File: config.mk
export PLATFORM = ihp-sg13g2
export DESIGN_NAME = rx_controller_ear
export DESIGN_NICKNAME = d
export VERILOG_FILES = /design/src/rtl/rx_controller_ear_pkg.sv /design/src/rtl/rx_controller_ear_crc8_serial.sv /design/src/rtl/rx_controller_ear.sv
export SDC_FILE = /design/constraint.sdc
export NUM_CORES = 1
export LEC_CHECK = 0
export ABC_AREA = 1
export BUFFER_PORTS_ARGS = -buffer_cell sg13g2_buf_2
export CORE_ASPECT_RATIO = 0.5
export CORE_MARGIN = 22
export CORE_UTILIZATION = 58
export CTS_BUF_LIST = sg13g2_buf_16
export CTS_CLUSTER_DIAMETER = 60
export CTS_CLUSTER_SIZE = 6
export DETAILED_ROUTE_END_ITERATION = 10
export PLACE_DENSITY_LB_ADDON = 0.3
export SKIP_CTS_REPAIR_TIMING = 1
export SYNTH_ARGS = -nofsm -noshare
export SYNTH_HDL_FRONTEND = slang
export SYNTH_SLANG_ARGS = --single-unit
File: constraint.sdc
create_clock -name clk -period 1.58 [get_ports clk]
set_clock_uncertainty 0.15 [all_clocks]
set_input_delay 0.237 -clock clk [delete_from_list [all_inputs] [get_ports clk]]
set_output_delay 0.237 -clock clk [all_outputs]
set_load 0.02 [all_outputs]
File: src/rtl/rx_controller_ear_pkg.sv
// Shared frame definitions for the serial link: FSM states, framing patterns,
// header field positions and the CRC-8 step used by both ends of the link.
package rx_controller_ear_pkg;

    typedef enum logic [2:0] {
        S_HUNT   = 3'd0,
        S_HEADER = 3'd1,
        S_DATA   = 3'd2,
        S_CRC    = 3'd3,
        S_DONE   = 3'd4
    } rx_state_t;

    localparam logic [15:0] PREAMBLE_PATTERN = 16'hAAAA;
    localparam logic [7:0]  SFD_PATTERN      = 8'hAB;
    // Hunt window target: the last preamble byte followed by the SFD.
    localparam logic [15:0] HUNT_PATTERN     = {PREAMBLE_PATTERN[7:0], SFD_PATTERN};

    localparam int DEST_MSB = 7;
    localparam int DEST_LSB = 6;
    localparam int SRC_MSB  = 5;
    localparam int SRC_LSB  = 4;
    localparam int LEN_MSB  = 3;
    localparam int LEN_LSB  = 0;

    localparam logic [1:0] BROADCAST_ID = 2'b11;

    localparam logic [7:0] CRC8_POLY = 8'h07;

    // One MSB-first step of the CRC-8 LFSR (x^8 + x^2 + x + 1, init 0).
    function automatic logic [7:0] crc8_next(input logic [7:0] crc, input logic din);
        logic fb;
        fb = crc[7] ^ din;
        return {crc[6:0], 1'b0} ^ (fb ? CRC8_POLY : 8'h00);
    endfunction

endpackage

File: src/rtl/rx_controller_ear_crc8_serial.sv
// Bit-serial CRC-8 engine: clears on clr, advances one bit per clk while en is high.
module crc8_serial
    import rx_controller_ear_pkg::*;
(
    input  logic       clk,
    input  logic       rst_n,
    input  logic       clr,
    input  logic       en,
    input  logic       data_in,
    output logic [7:0] crc
);

    always_ff @(posedge clk or negedge rst_n) begin
        if (!rst_n) begin
            crc <= 8'h00;
        end else if (clr) begin
            crc <= 8'h00;
        end else if (en) begin
            crc <= crc8_next(crc, data_in);
        end
    end

endmodule

File: src/rtl/rx_controller_ear.sv
// Serial frame receiver: hunts for preamble+SFD, collects header, payload and CRC,
// then publishes the packet only when the CRC matches and the frame is addressed to us.
module rx_controller_ear
    import rx_controller_ear_pkg::*;
#(
    parameter logic [1:0] MY_ID = 2'b00
) (
    input  logic         clk,
    input  logic         rst_n,
    input  logic         rx_line,
    output logic [135:0] rx_packet,
    output logic         rx_valid,
    output logic         rx_crc_err,
    output logic         rx_busy
);

    rx_state_t state, next_state;

    logic [7:0]   cnt;
    logic [15:0]  window;
    logic [15:0]  hunt_window;
    logic [7:0]   header;
    logic [127:0] payload;
    logic [7:0]   crc_rx;
    logic [7:0]   crc_full;
    logic [7:0]   crc_calc;
    logic [7:0]   data_last;
    logic [6:0]   data_idx;
    logic [1:0]   dest;
    logic         crc_ok;
    logic         addr_ok;
    logic         frame_end;

    assign hunt_window = {window[14:0], rx_line};
    // (length+1)*8-1 is length in bits [6:3] with the low three bits all ones.
    assign data_last   = {1'b0, header[LEN_MSB:LEN_LSB], 3'b111};
    assign data_idx    = 7'd127 - cnt[6:0];
    assign crc_full    = {crc_rx[6:0], rx_line};
    assign crc_ok      = (crc_full == crc_calc);
    assign dest        = header[DEST_MSB:DEST_LSB];
    assign addr_ok     = (dest == MY_ID) || (dest == BROADCAST_ID);
    assign frame_end   = (state == S_CRC) && (cnt == 8'd7);

    crc8_serial u_crc (
        .clk     (clk),
        .rst_n   (rst_n),
        .clr     (state == S_HUNT),
        .en      (state == S_DATA),
        .data_in (rx_line),
        .crc     (crc_calc)
    );

    always_ff @(posedge clk or negedge rst_n) begin
        if (!rst_n) begin
            state <= S_HUNT;
        end else begin
            state <= next_state;
        end
    end

    always_comb begin
        next_state = state;
        case (state)
            S_HUNT:   if (hunt_window == HUNT_PATTERN) next_state = S_HEADER;
            S_HEADER: if (cnt == 8'd7) next_state = S_DATA;
            S_DATA:   if (cnt == data_last) next_state = S_CRC;
            S_CRC:    if (cnt == 8'd7) next_state = S_DONE;
            S_DONE:   next_state = S_HUNT;
            default:  next_state = S_HUNT;
        endcase
    end

    always_ff @(posedge clk or negedge rst_n) begin
        if (!rst_n) begin
            cnt        <= 8'h00;
            window     <= 16'h0000;
            header     <= 8'h00;
            payload    <= '0;
            crc_rx     <= 8'h00;
            rx_packet  <= '0;
            rx_valid   <= 1'b0;
            rx_crc_err <= 1'b0;
            rx_busy    <= 1'b0;
        end else begin
            if ((next_state != state) || (state == S_HUNT) || (state == S_DONE)) begin
                cnt <= 8'h00;
            end else begin
                cnt <= cnt + 8'd1;
            end

            // S_DONE keeps shifting so a back-to-back preamble loses no bits.
            if ((state == S_HUNT) || (state == S_DONE)) begin
                window <= hunt_window;
            end else begin
                window <= 16'h0000;
            end

            if (state == S_HEADER) begin
                header  <= {header[6:0], rx_line};
                payload <= '0;
            end
            if (state == S_DATA) begin
                payload[data_idx] <= rx_line;
            end
            if (state == S_CRC) begin
                crc_rx <= crc_full;
            end

            rx_valid   <= frame_end && crc_ok && addr_ok;
            rx_crc_err <= frame_end && !crc_ok;
            if (frame_end && crc_ok && addr_ok) begin
                rx_packet <= {header, payload};
            end
            rx_busy <= (next_state != S_HUNT);
        end
    end

endmodule

; Yosys cells after proc, flatten, opt, wreduce, memory -nomap -nowiden
; Index checks and enable logic that the tools add are counted.
[totals]
register_bits = 316
in_bits = 3
out_inout_bits = 139
elab_cells = 56
[classes]
add_sub_neg = 2
order_cmp = 2
n_eq_ne = 10
n_mux = 15
n_bitwise = 2
n_reduce_logical = 14
[op_table]
columns = cell, n
row1 = 128-bit two-way mux, 2
row2 = 128-bit bitwise mux, 1
row3 = 8-bit two-way mux, 3
row4 = 16-bit equality test (second input constant), 1
row5 = 15-bit two-way mux, 1
row6 = 3-bit two-way mux, 5
row7 = 3-bit case mux with 4 select lines, 1
row8 = 8-bit by 1-bit adder with 8-bit output (second input constant), 1
row9 = 8-bit by 3-bit equality test with 1-bit output (second input constant), 1
row10 = 8-bit by 7-bit equality test with 1-bit output, 1
row11 = 8-bit equality test, 1
row12 = 7-bit by 8-bit < comparator with 1-bit output (second input constant), 1
row13 = 8-bit XOR, 1
row14 = 1-bit demux with 7-bit select, 1
row15 = 7-bit by 1-bit >= comparator with 1-bit output (second input constant), 1
row16 = 7-bit subtractor (first input constant), 1
row17 = 3-bit by 2-bit equality test with 1-bit output (second input constant), 2
row18 = 1-bit logical AND, 5
row19 = 1-bit logical OR, 4
row20 = 3-bit by 1-bit equality test with 1-bit output (second input constant), 1
row21 = 3-bit equality test (second input constant), 1
row22 = 3-bit zero test, 1
row23 = 3-bit != test, 1
row24 = 3-bit nonzero test, 1
row25 = other kinds (6), 6

; Longest topological paths before layout
; Gate-level depths: netlist of run 1.
[depth]
depth_word = 7
depth_mapped = 14
ltp_nobuf = 10

; Hierarchy
; From an unflattened synthesis of run 1, not the netlist that was laid out.
[hier_totals]
cells_unflattened = 1409
hier_area_um2 = 24479.9
[by_module_without_submodules]
columns = module, instances, cells_per_inst, area_per_inst_um2, seq_area_each_um2
row1 = rx_controller_ear, 1, 1365, 23812.2, 15088.6
row2 = crc8_serial, 1, 44, 667.7, 391.9

; Least setup slack after synthesis of run 1
; OpenSTA, ideal clock, no wires.
[synth_path]
path_type = reg2reg
startpoint = register cnt[1]
endpoint = register rx_packet[100]
setup_time_ns = 0.120
arrival_time_ns = 1.174
required_time_ns = 1.310
path_slack_ns = 0.137
stages_incl_launch_ff = 15
path_buffers = 5
synth_period_minus_slack_ns = 1.443
path_cell_list = dfrbpq_1 buf_8 nand2_2 nor2_2 inv_2 nor3_2 nand2_1 a21oi_2 buf_8 nand2_2 buf_8 buf_16 buf_8 nand2_1 nand2_1
[synth_via]
elab_chain_cells = 4
[synth_rtl]
columns = item, line
row1 = from (decl), rx_controller_ear.sv:19  ; logic [7:0] cnt;
row2 = from (signal assigned), rx_controller_ear.sv:88  ; cnt <= cnt + 8'd1;
row3 = 8-bit by 3-bit equality test with 1-bit output, rx_controller_ear.sv:42  ; assign frame_end = (state == S_CRC) && (cnt == 8'd7);
row4 = 1-bit logical AND, rx_controller_ear.sv:42
row5 = 1-bit logical AND (2 in series), rx_controller_ear.sv:111  ; if (frame_end && crc_ok && addr_ok) begin
row6 = to (signal assigned), rx_controller_ear.sv:112  ; rx_packet <= {header, payload};
row7 = to (decl), rx_controller_ear.sv:11  ; output logic [135:0] rx_packet,
; No other way between the ends.
; A chain may end at the register's enable or synchronous reset.

; Worst setup path after layout of run 1
[layout_path]
startpoint = register cnt[0]
endpoint = register rx_packet[58]
; The elaborated chain is that of the path after synthesis.

==> impl_results.md, run 1 <==
- Final worst-path cycle share: 102%
- Crit path capture type: flip-flop
- Pwr/cell area: 750 mW/mm²
- Residual DRC: 0
- Tmin final: 1.61 ns
- Drt total wl: 51800 µm
- Commonest non-fill, non-tap cell in the layout: nand2_1
- Commonest cells after routing, fill and taps aside: nand2_1 (430), dfrbpq_1 (315), nand3_1 (266)
- First-pass GRT wire length: 80000 µm
- Synthesized area per cell: 17.7 µm²
- Share of cells above drive strength 1: 19.9%
- Die area: 0.0643 mm²
- Critical path fanouts, max: 8
- TritonCTS buffer count: 62
- Via count: 11500
- Violated checks: negative setup slack
- CP max stage cell: dfrbpq_1
- Via density: 6.38
- Average wire per standard cell: 28.8 µm
- Die H: 191 µm
- GRT Overall Usage: 10.3%
- HP Class: reg -> reg
- Post-synthesis compound-gate area fraction: 5.59%
- XOR/XNOR share of the synthesized area: 0.989%
- WL Metal2: 28700 µm
- GPL Wtd Cong: 0.489
- Mapped cell area: 0.0249 mm²
- Placed Area: 0.0279 mm²
- LEAKAGE: 941 nW
- Final-report max-slew violation count: 0
- Clk sink count: 316
- Die Width: 337 µm
- Initial antenna violation count: 0
- Sequential area share after synthesis: 62.1%
- Yosys cell types: 29
- CTS tree: done
- Synth-to-Final Area Change: 25.2%
- Synthesized-area fraction occupied by and/or/nand/nor cells: 25.6%
- Detail Placement HPWL: 37200 µm
- Syn Nets: 1414
- Worst endpoint required time: 1.58 ns
- Largest net degree at the start of global routing: 9
- Main combinational cell family by area after synthesis: simple AND/OR/NAND/NOR gates
- Worst Tran Pin Value: 0.393 ns
- Setup ws final: -0.0297 ns
- I/O Buffers: 141
- Metal4 wire len: 2040 µm
- F_max: 621 MHz
- Max-slew headroom: 84.3%
- Worst path cell trace: nand2_2 -> nor2_2 -> inv_2 -> nor3_2 -> nand2_2 -> a21oi_2 -> buf_8 -> nand2_2 -> buf_4 -> buf_8 -> buf_4 -> nand2_1 -> nand2_1
- CTS root buf: buf_16
- Final hold violations: 0
- Site Rows: 38
- Overflow after GRT: 0
- H-tree levels: 3
- Run status: complete, but fails checks
- WP data arrival: 1.61 ns
- Remaining antenna violation count after routing: 0
- Setup crit start kind: flip-flop
- Clock slew at reported path FFs: 0.02 ns
- Crit Path Class: reg -> reg
- Placement Setup Slack: -0.0852 ns
- Setup-failing EPs final: 66
- VDD IR max: 30700 µV
- # IOs: 142
- # Taps: 0
- Post-route cell area: 0.0312 mm²
- Pins over their fanout limit: 0
- FILL cells: 1695
- Worst stage delay on the critical path: 0.18 ns
- Core area: 0.0421 mm²
- N_diodes: 0
- Mux cell area share after synthesis: 0.509%
- Initial core utilization: 59.3%
- Drt pass-1 iters: 4
- Synth warnings: 1
- Most used cell, CP: nand2_2
- RSZ-0062 raised after global routing: true
- Metal3 Routed Length: 21000 µm
- Final net count: 1801
- Clock tree buffer depth: 3
- Initial DRC Count: 595
- Synth Register Bits: 316
- Cells after Synth: 1411
- Vias in the first global route: 11700
- Clock latency at the later pin of the worst-skew pair: 0.28 ns
- Max_cap viols: 0
[cells in the mapped netlist, drive strengths merged]
master / count / area share [%]
nand3b: 1 / 0.051
xnor2: 6 / 0.35
nand2b: 3 / 0.11
nand3: 266 / 9.7
nand4: 2 / 0.087
xor2: 11 / 0.64
nor4: 5 / 0.35
nand2: 439 / 13
nor2: 34 / 1.0
inv: 34 / 0.77
dfrbpq: 316 / 62
a21oi: 11 / 0.42
nor2b: 25 / 0.91
nor3: 10 / 0.57
o21ai: 142 / 5.2
and2: 1 / 0.036
buf: 98 / 4.4
mux2: 7 / 0.51
[flip-flops by register name (all words and copies together), names as in the netlist]
name	flops
state	3
window	15
cnt	8
crc_rx	7
rx_valid	1
header	8
rx_packet	136
rx_crc_err	1
rx_busy	1
u_crc.crc	8
payload	128
[logic make-up after synthesis]
logic type	after synthesis
xor+xnor	17
mux	7
compound gates	153
simple gates	786
flops	316
buf+inv	132
[through the flow]
stage                     TNS (ns)  util, %  hold slack [ns]  instances  power [mW]
after floorplan                  0        -            0.104       1411        13.7
after global placement       -1.44     66.4            0.111       1719        14.6
after detailed placement     -3.91     66.4            0.112       1720        14.7
after CTS                    -4.46     73.4           0.0990       1786        23.3
after global routing         -9.49     74.2            0.119       1800        24.0
final                       -0.742     74.2            0.117       1800        23.4
[metal layers]
layer	GRT usage [%]	share of wire [%]
Metal3	15.5	41
Metal4	0.282	3.9
Metal2	26.5	55
Metal5	0.0480	0.12
[critical path: cells and delay by family, from the launching register on]
family | cells | cell delay (ns)
DFF | 1 | 0.18
buffers and inverters | 5 | 0.44
AOI/OAI and AO/OA | 1 | 0.09
and+or+nand+nor | 7 | 0.61
[worst paths after layout]
path	to	cells after the start	from	slack (ns)
worst max-delay path	rx_packet[58]	13	cnt[0]	-0.03
worst min-delay path	window[9]	1	window[8]	0.12
worst max register to register	rx_packet[58]	13	cnt[0]	-0.03
worst min register to register	window[9]	1	window[8]	0.12
max in group asynchronous	rx_packet[45]	3	rst_n	0.63
min in group asynchronous	payload[27]	2	rst_n	0.24
[cell type report]
class | instances | area [µm²] | area share (%)
clock buffers | 65 | 2950 | 9.44
flip-flops and latches | 316 | 15500 | 49.6
multi-input cells | 963 | 8210 | 26.3
clock inverters | 1 | 7.26 | 0.0232
inverters | 34 | 192 | 0.616
repair buffers | 421 | 4370 | 14.0
[report_power, final]
| part | total [mW] | internal [mW] | switching [mW] |
|---|---|---|---|
| Clock | 8.57 | 5.97 | 2.61 |
| Combinational | 2.54 | 1.01 | 1.53 |
| Sequential | 12.3 | 11.9 | 0.369 |
| Total | 23.4 | 18.9 | 4.50 |
No activity file was read; power rests on OpenSTA's default activity.
==> run 2: changes to the inputs <==
--- a/config.mk
+++ b/config.mk
@@ -9,9 +9,9 @@
 export BUFFER_PORTS_ARGS = -buffer_cell sg13g2_buf_2
 export CORE_ASPECT_RATIO = 0.5
 export CORE_MARGIN = 22
-export CORE_UTILIZATION = 58
+export CORE_UTILIZATION = 25
 export CTS_BUF_LIST = sg13g2_buf_16
-export CTS_CLUSTER_DIAMETER = 60
+export CTS_CLUSTER_DIAMETER = 150
 export CTS_CLUSTER_SIZE = 6
 export DETAILED_ROUTE_END_ITERATION = 10
 export PLACE_DENSITY_LB_ADDON = 0.3
==> impl_results.md, run 2 (synthesis results as in run 1) <==
- Run status: complete, no violations (was complete, but fails checks)
- First-pass GRT wire length: 81300 µm (was 80000 µm)
- Crit path capture type: flip-flop (unchanged)
- Worst endpoint required time: 1.59 ns (was 1.58 ns)
- R2R Path End: rx_packet[55] (was rx_packet[58])
- Die H: 267 µm (was 191 µm)
- Synth-to-Final Area Change: 26.8% (was 25.2%)
- Die Width: 491 µm (was 337 µm)
- RSZ-0062 raised after global routing: true (unchanged)
- Overflow after GRT: 0 (unchanged)
- Hold path endpoint: window[0] (was window[9])
- Clock latency at the later pin of the worst-skew pair: 0.28 ns (about the same)
- Setup crit start kind: flip-flop (unchanged)
- Commonest cells after routing, fill and taps aside: nand2_1 (379), dfrbpq_1 (315), nand3_1 (266) (was nand2_1 (430), dfrbpq_1 (315), nand3_1 (266))
- CTS tree: done (unchanged)
- Initial DRC Count: 388 (was 595)
- F_max: 674 MHz (was 621 MHz)
- Share of cells above drive strength 1: 22.9% (was 19.9%)
- Drt pass-1 iters: 4 (unchanged)
- Hold path start: rx_line (was window[8])
- Pins over their fanout limit: 0 (unchanged)
- H-tree levels: 3 (unchanged)
- CP max stage cell: dfrbpq_1 (unchanged)
- Hold Path Depth: 4 (was 1)
- Pwr/cell area: 735 mW/mm² (was 750 mW/mm²)
- Placement Setup Slack: 0.00983 ns (was -0.0852 ns)
- Final net count: 1793 (was 1801)
- Die area: 0.131 mm² (was 0.0643 mm²)
- Power Total: 23.3 mW (was 23.4 mW)
- VDD IR max: 12300 µV (was 30700 µV)
- Final-report max-slew violation count: 0 (unchanged)
- Largest register FFs: 136 (unchanged)
- Drt total wl: 53800 µm (was 51800 µm)
- Detail Placement HPWL: 41200 µm (was 37200 µm)
- HP Class: in -> reg (was reg -> reg)
- Residual DRC: 0 (unchanged)
- Initial core utilization: 25.5% (was 59.3%)
- Post-route cell area: 0.0316 mm² (was 0.0312 mm²)
- Site Rows: 58 (was 38)
- GRT Overall Usage: 5.20% (was 10.3%)
- Worst Tran Pin Value: 0.352 ns (was 0.393 ns)
- Clock slew at reported path FFs: 0.02 ns (about the same)
- Commonest non-fill, non-tap cell in the layout: nand2_1 (unchanged)
- Setup ws final: 0.0969 ns (was -0.0297 ns)
- Setup-failing EPs final: 0 (was 66)
- WP data arrival: 1.49 ns (was 1.61 ns)
- Worst stage delay on the critical path: 0.18 ns (about the same)
- GPL Wtd Cong: 0.472 (was 0.489)
- Worst r2r path cells: 13 (unchanged)
- Max_cap viols: 0 (unchanged)
- Vias in the first global route: 11400 (was 11700)
- Initial antenna violation count: 0 (unchanged)
- Critical path fanouts, max: 7 (was 8)
- Final Core Density: 32.3% (was 74.2%)
- Remaining antenna violation count after routing: 0 (unchanged)
- LEAKAGE: 4360 nW (was 941 nW)
- Final hold violations: 0 (unchanged)
- R2R Setup Slk: 0.1 ns (was -0.03 ns)
- # IOs: 142 (unchanged)
- Tmin final: 1.48 ns (was 1.61 ns)
- CTS root buf: buf_16 (unchanged)
- Final worst-path cycle share: 93.9% (was 102%)
- Worst path cell trace: nand2_2 -> nor2_2 -> inv_2 -> nor3_2 -> nand2_1 -> a21oi_2 -> buf_8 -> nand2_2 -> buf_8 -> buf_8 -> buf_4 -> nand2_1 -> nand2_1 (was nand2_2 -> nor2_2 -> inv_2 -> nor3_2 -> nand2_2 -> a21oi_2 -> buf_8 -> nand2_2 -> buf_4 -> buf_8 -> buf_4 -> nand2_1 -> nand2_1)
- FILL cells: 6322 (was 1695)
- # Taps: 0 (unchanged)
- CP delay by family, top: simple AND/OR/NAND/NOR gates (unchanged)
- CP Buf/Inv Count: 5 (unchanged)
- Reg-to-reg startpoint: cnt[1] (was cnt[0])
- Leading registers by flop count: rx_packet (136), payload (128), window (15) (unchanged)
- Via count: 10700 (was 11500)
- Clock tree buffer depth: 3 (unchanged)
- Most flops, register: rx_packet (unchanged)
- Crit Path Class: reg -> reg (unchanged)
- N_diodes: 0 (unchanged)
- Via density: 5.96 (was 6.38)
- I/O Buffers: 141 (unchanged)
- TritonCTS buffer count: 62 (unchanged)
- Max-slew headroom: 86.0% (was 84.3%)
- Largest net degree at the start of global routing: 9 (unchanged)
- Clk sink count: 316 (unchanged)
- Core area: 0.0979 mm² (was 0.0421 mm²)
- Average wire per standard cell: 30.0 µm (was 28.8 µm)
- Placed Area: 0.0280 mm² (was 0.0279 mm²)
## run 2: cell types whose count changed in the layout (fill, tap and decap cells not counted)
cell | previous run | this run
buf_2 | 192 | 200
nor2_2 | 5 | 4
nand2_2 | 9 | 60
nor4_1 | 0 | 2
buf_16 | 67 | 80
nand2_1 | 430 | 379
nor4_2 | 5 | 3
buf_8 | 45 | 37
buf_4 | 22 | 13
buf_1 | 160 | 148
nor2_1 | 29 | 30
## run 2: worst register-to-register path: cells and delay by family (launching register included)
| kind | cells | stage delay, ns |
|---|---|---|
| simple gates | 7 | 0.49 |
| flops | 1 | 0.18 |
| buf+inv | 5 | 0.44 |
| compound gates | 1 | 0.09 |
## run 2: worst max path at each step
stage               startpoint        endpoint  cells past startpoint
global route            cnt[1]    rx_packet[8]                     12
global placement       rx_line   rx_packet[69]                     11
floorplan               cnt[1]  rx_packet[100]                     14
detailed placement     rx_line   rx_packet[67]                     11
finish                  cnt[1]   rx_packet[55]                     13
CTS                     cnt[3]   rx_packet[67]                     12
## run 2: area by class of cell
| class | count | area (µm²) | share of cell area (%) |
|---|---|---|---|
| Clock inverter | 1 | 7.26 | 0.0229 |
| Timing Repair Buffer | 413 | 4630 | 14.6 |
| Clock buffer | 65 | 2950 | 9.32 |
| Sequential cell | 316 | 15500 | 48.9 |
| Multi-Input combinational cell | 963 | 8370 | 26.5 |
| Inverter | 34 | 192 | 0.608 |
## run 2: power by group
group / internal (mW) / switching, mW
combinational: 0.932 / 1.41
clock: 5.97 / 2.64
sequential: 11.9 / 0.361
## run 2: metrics by stage
stage	hold slack [ns]	setup TNS [ns]	instances
3_3_place_gp	0.111	0	1718
3_5_place_dp	0.113	0	1718
6_report	0.108	0	1792
2_1_floorplan	0.104	0	1411
4_1_cts	0.0742	0	1784
5_1_grt	0.0905	-1.72	1792
## run 2: metal layers
layer / share of wire [%] / wire length, µm / track usage (%)
Metal5: 0.011 / 6 / 0
Metal4: 0.78 / 421 / 0
Metal3: 43 / 23000 / 8.32
Metal2: 56 / 30400 / 12.9
==> run 3: changes to the inputs <==
--- a/config.mk
+++ b/config.mk
@@ -14,6 +14,7 @@
 export CTS_CLUSTER_DIAMETER = 150
 export CTS_CLUSTER_SIZE = 6
 export DETAILED_ROUTE_END_ITERATION = 10
+export MAX_ROUTING_LAYER = Metal4
 export PLACE_DENSITY_LB_ADDON = 0.3
 export SKIP_CTS_REPAIR_TIMING = 1
 export SYNTH_ARGS = -nofsm -noshare
==> impl_results.md, run 3 (synthesis results as in run 1) <==
- Run status: complete, no violations (unchanged)
- Worst Tran Pin Value: 0.358 ns (was 0.352 ns)
- Via density: 5.94 (was 5.96)
- GRT Overall Usage: 7.19% (was 5.20%)
- Worst stage delay on the critical path: 0.18 ns (about the same)
- DP Cell Count: 1718 (unchanged)
- Initial DRC Count: 412 (was 388)
- Clock latency at the later pin of the worst-skew pair: 0.28 ns (about the same)
- HP Class: in -> reg (unchanged)
- Worst path cell trace: nand2_2 -> nor2_2 -> inv_2 -> nor3_2 -> nand2_1 -> a21oi_2 -> buf_8 -> nand2_2 -> buf_8 -> buf_16 -> buf_8 -> nand2_1 -> nand2_1 (was nand2_2 -> nor2_2 -> inv_2 -> nor3_2 -> nand2_1 -> a21oi_2 -> buf_8 -> nand2_2 -> buf_8 -> buf_8 -> buf_4 -> nand2_1 -> nand2_1)
- Critical path fanouts, max: 6 (was 7)
- Commonest cells after routing, fill and taps aside: nand2_1 (390), dfrbpq_1 (315), nand3_1 (266) (was nand2_1 (379), dfrbpq_1 (315), nand3_1 (266))
- # Taps: 0 (unchanged)
- H-tree levels: 3 (unchanged)
- Final non-filler cell total: 1794 (was 1792)
- VDD IR max: 12300 µV (about the same)
- Core area: 0.0979 mm² (unchanged)
- Die area: 0.131 mm² (unchanged)
- Commonest non-fill, non-tap cell in the layout: nand2_1 (unchanged)
- Power Total: 23.2 mW (was 23.3 mW)
- CP Buf/Inv Count: 5 (unchanged)
- Final hold violations: 0 (unchanged)
- Final-report max-slew violation count: 0 (unchanged)
- CP delay by family, top: simple AND/OR/NAND/NOR gates (unchanged)
- Drt pass-1 iters: 4 (unchanged)
- Die Width: 491 µm (unchanged)
- Overflow after GRT: 0 (unchanged)
- Initial antenna violation count: 0 (unchanged)
- Via count: 10600 (was 10700)
- Largest register FFs: 136 (unchanged)
- Clock slew at reported path FFs: 0.02 ns (about the same)
- Drt total wl: 53900 µm (was 53800 µm)
- First-pass GRT wire length: 81500 µm (was 81300 µm)
- Detail Placement HPWL: 41200 µm (unchanged)
- Worst endpoint required time: 1.59 ns (about the same)
- Pins over their fanout limit: 0 (unchanged)
- CP max stage cell: dfrbpq_2 (was dfrbpq_1)
- Crit Path Class: reg -> reg (unchanged)
- Site Rows: 58 (unchanged)
- Final worst-path cycle share: 94.5% (was 93.9%)
- CTS root buf: buf_16 (unchanged)
- LEAKAGE: 4350 nW (was 4360 nW)
- Crit path capture type: flip-flop (unchanged)
- Initial core utilization: 25.5% (unchanged)
- Share of cells above drive strength 1: 22.5% (was 22.9%)
- Average wire per standard cell: 30.1 µm (was 30.0 µm)
- Max-slew headroom: 85.7% (was 86.0%)
- GPL Wtd Cong: 0.580 (was 0.472)
- Setup ws final: 0.0867 ns (was 0.0969 ns)
- Pwr/cell area: 734 mW/mm² (was 735 mW/mm²)
- Largest net degree at the start of global routing: 9 (unchanged)
- Placement Setup Slack: 0.00983 ns (unchanged)
- Die H: 267 µm (unchanged)
- Clock tree buffer depth: 3 (unchanged)
- Clk sink count: 316 (unchanged)
- TNS Setup: 0 ns (unchanged)
- Tmin final: 1.49 ns (was 1.48 ns)
- CTS tree: done (unchanged)
- Final net count: 1795 (was 1793)
- Leading registers by flop count: rx_packet (136), payload (128), window (15) (unchanged)
- Max_cap viols: 0 (unchanged)
- WP data arrival: 1.50 ns (was 1.49 ns)
- Residual DRC: 0 (unchanged)
- # IOs: 142 (unchanged)
- Vias in the first global route: 11500 (was 11400)
- TritonCTS buffer count: 62 (unchanged)
- Setup crit start kind: flip-flop (unchanged)
- RSZ-0062 raised after global routing: true (unchanged)
- Remaining antenna violation count after routing: 0 (unchanged)
- Most flops, register: rx_packet (unchanged)
- Synth-to-Final Area Change: 27.0% (was 26.8%)
- Setup-failing EPs final: 0 (unchanged)
- N_diodes: 0 (unchanged)
- F_max: 670 MHz (was 674 MHz)
- I/O Buffers: 141 (unchanged)
run 3: cell types whose count changed in the layout (fill, tap and decap cells not counted):
cell / delta
buf_8: +5
buf_1: -3
buf_4: -3
nand2_1: +11
nand2_2: -11
buf_2: +3
run 3: final cells by class:
cell class	count	area (µm²)
inverters	34	192
clock inverters	1	7.26
clock buffers	65	2950
fillers	6321	66200
flip-flops and latches	316	15500
multi-input cells	963	8330
repair buffers	415	4710
run 3: metrics by stage:
step	hold WS (ns)	area (µm²)	utilization, %
floorplan	0.104	24900	-
detailed placement	0.113	28000	28.6
finish	0.106	31700	32.4
CTS	0.0742	30900	31.6
global placement	0.111	28000	28.6
global route	0.0903	31700	32.4
run 3: where the power goes:
part           total [mW]  internal, mW  switching, mW
registers            12.3          11.9          0.360
clock network        8.60          5.97           2.64
logic                2.34         0.934           1.40
total                23.2          18.8           4.40
run 3: path summary, 6_finish.rpt:
kind,from,endpoint,slack (ns),depth (start not counted)
max,cnt[0],rx_packet[70],0.09,13
min,rx_line,window[0],0.11,4
max reg2reg,cnt[0],rx_packet[70],0.09,13
min reg2reg,window[12],window[13],0.12,1
max in group asynchronous,rst_n,rx_packet[57],0.71,4
min in group asynchronous,rst_n,rx_crc_err,0.14,2
run 3: metal layers:
metal	track usage (%)	wire, µm	share of wire, %
Metal4	0	378	0.70
Metal3	8.32	23000	43
Metal2	13.0	30500	57
Metal5	-	0	0
run 3: worst min-delay path: cells and delay by family:
family | cells | cell delay, ns
AND/OR/NAND/NOR | 1 | 0.06
buffers and inverters | 3 | 0.20
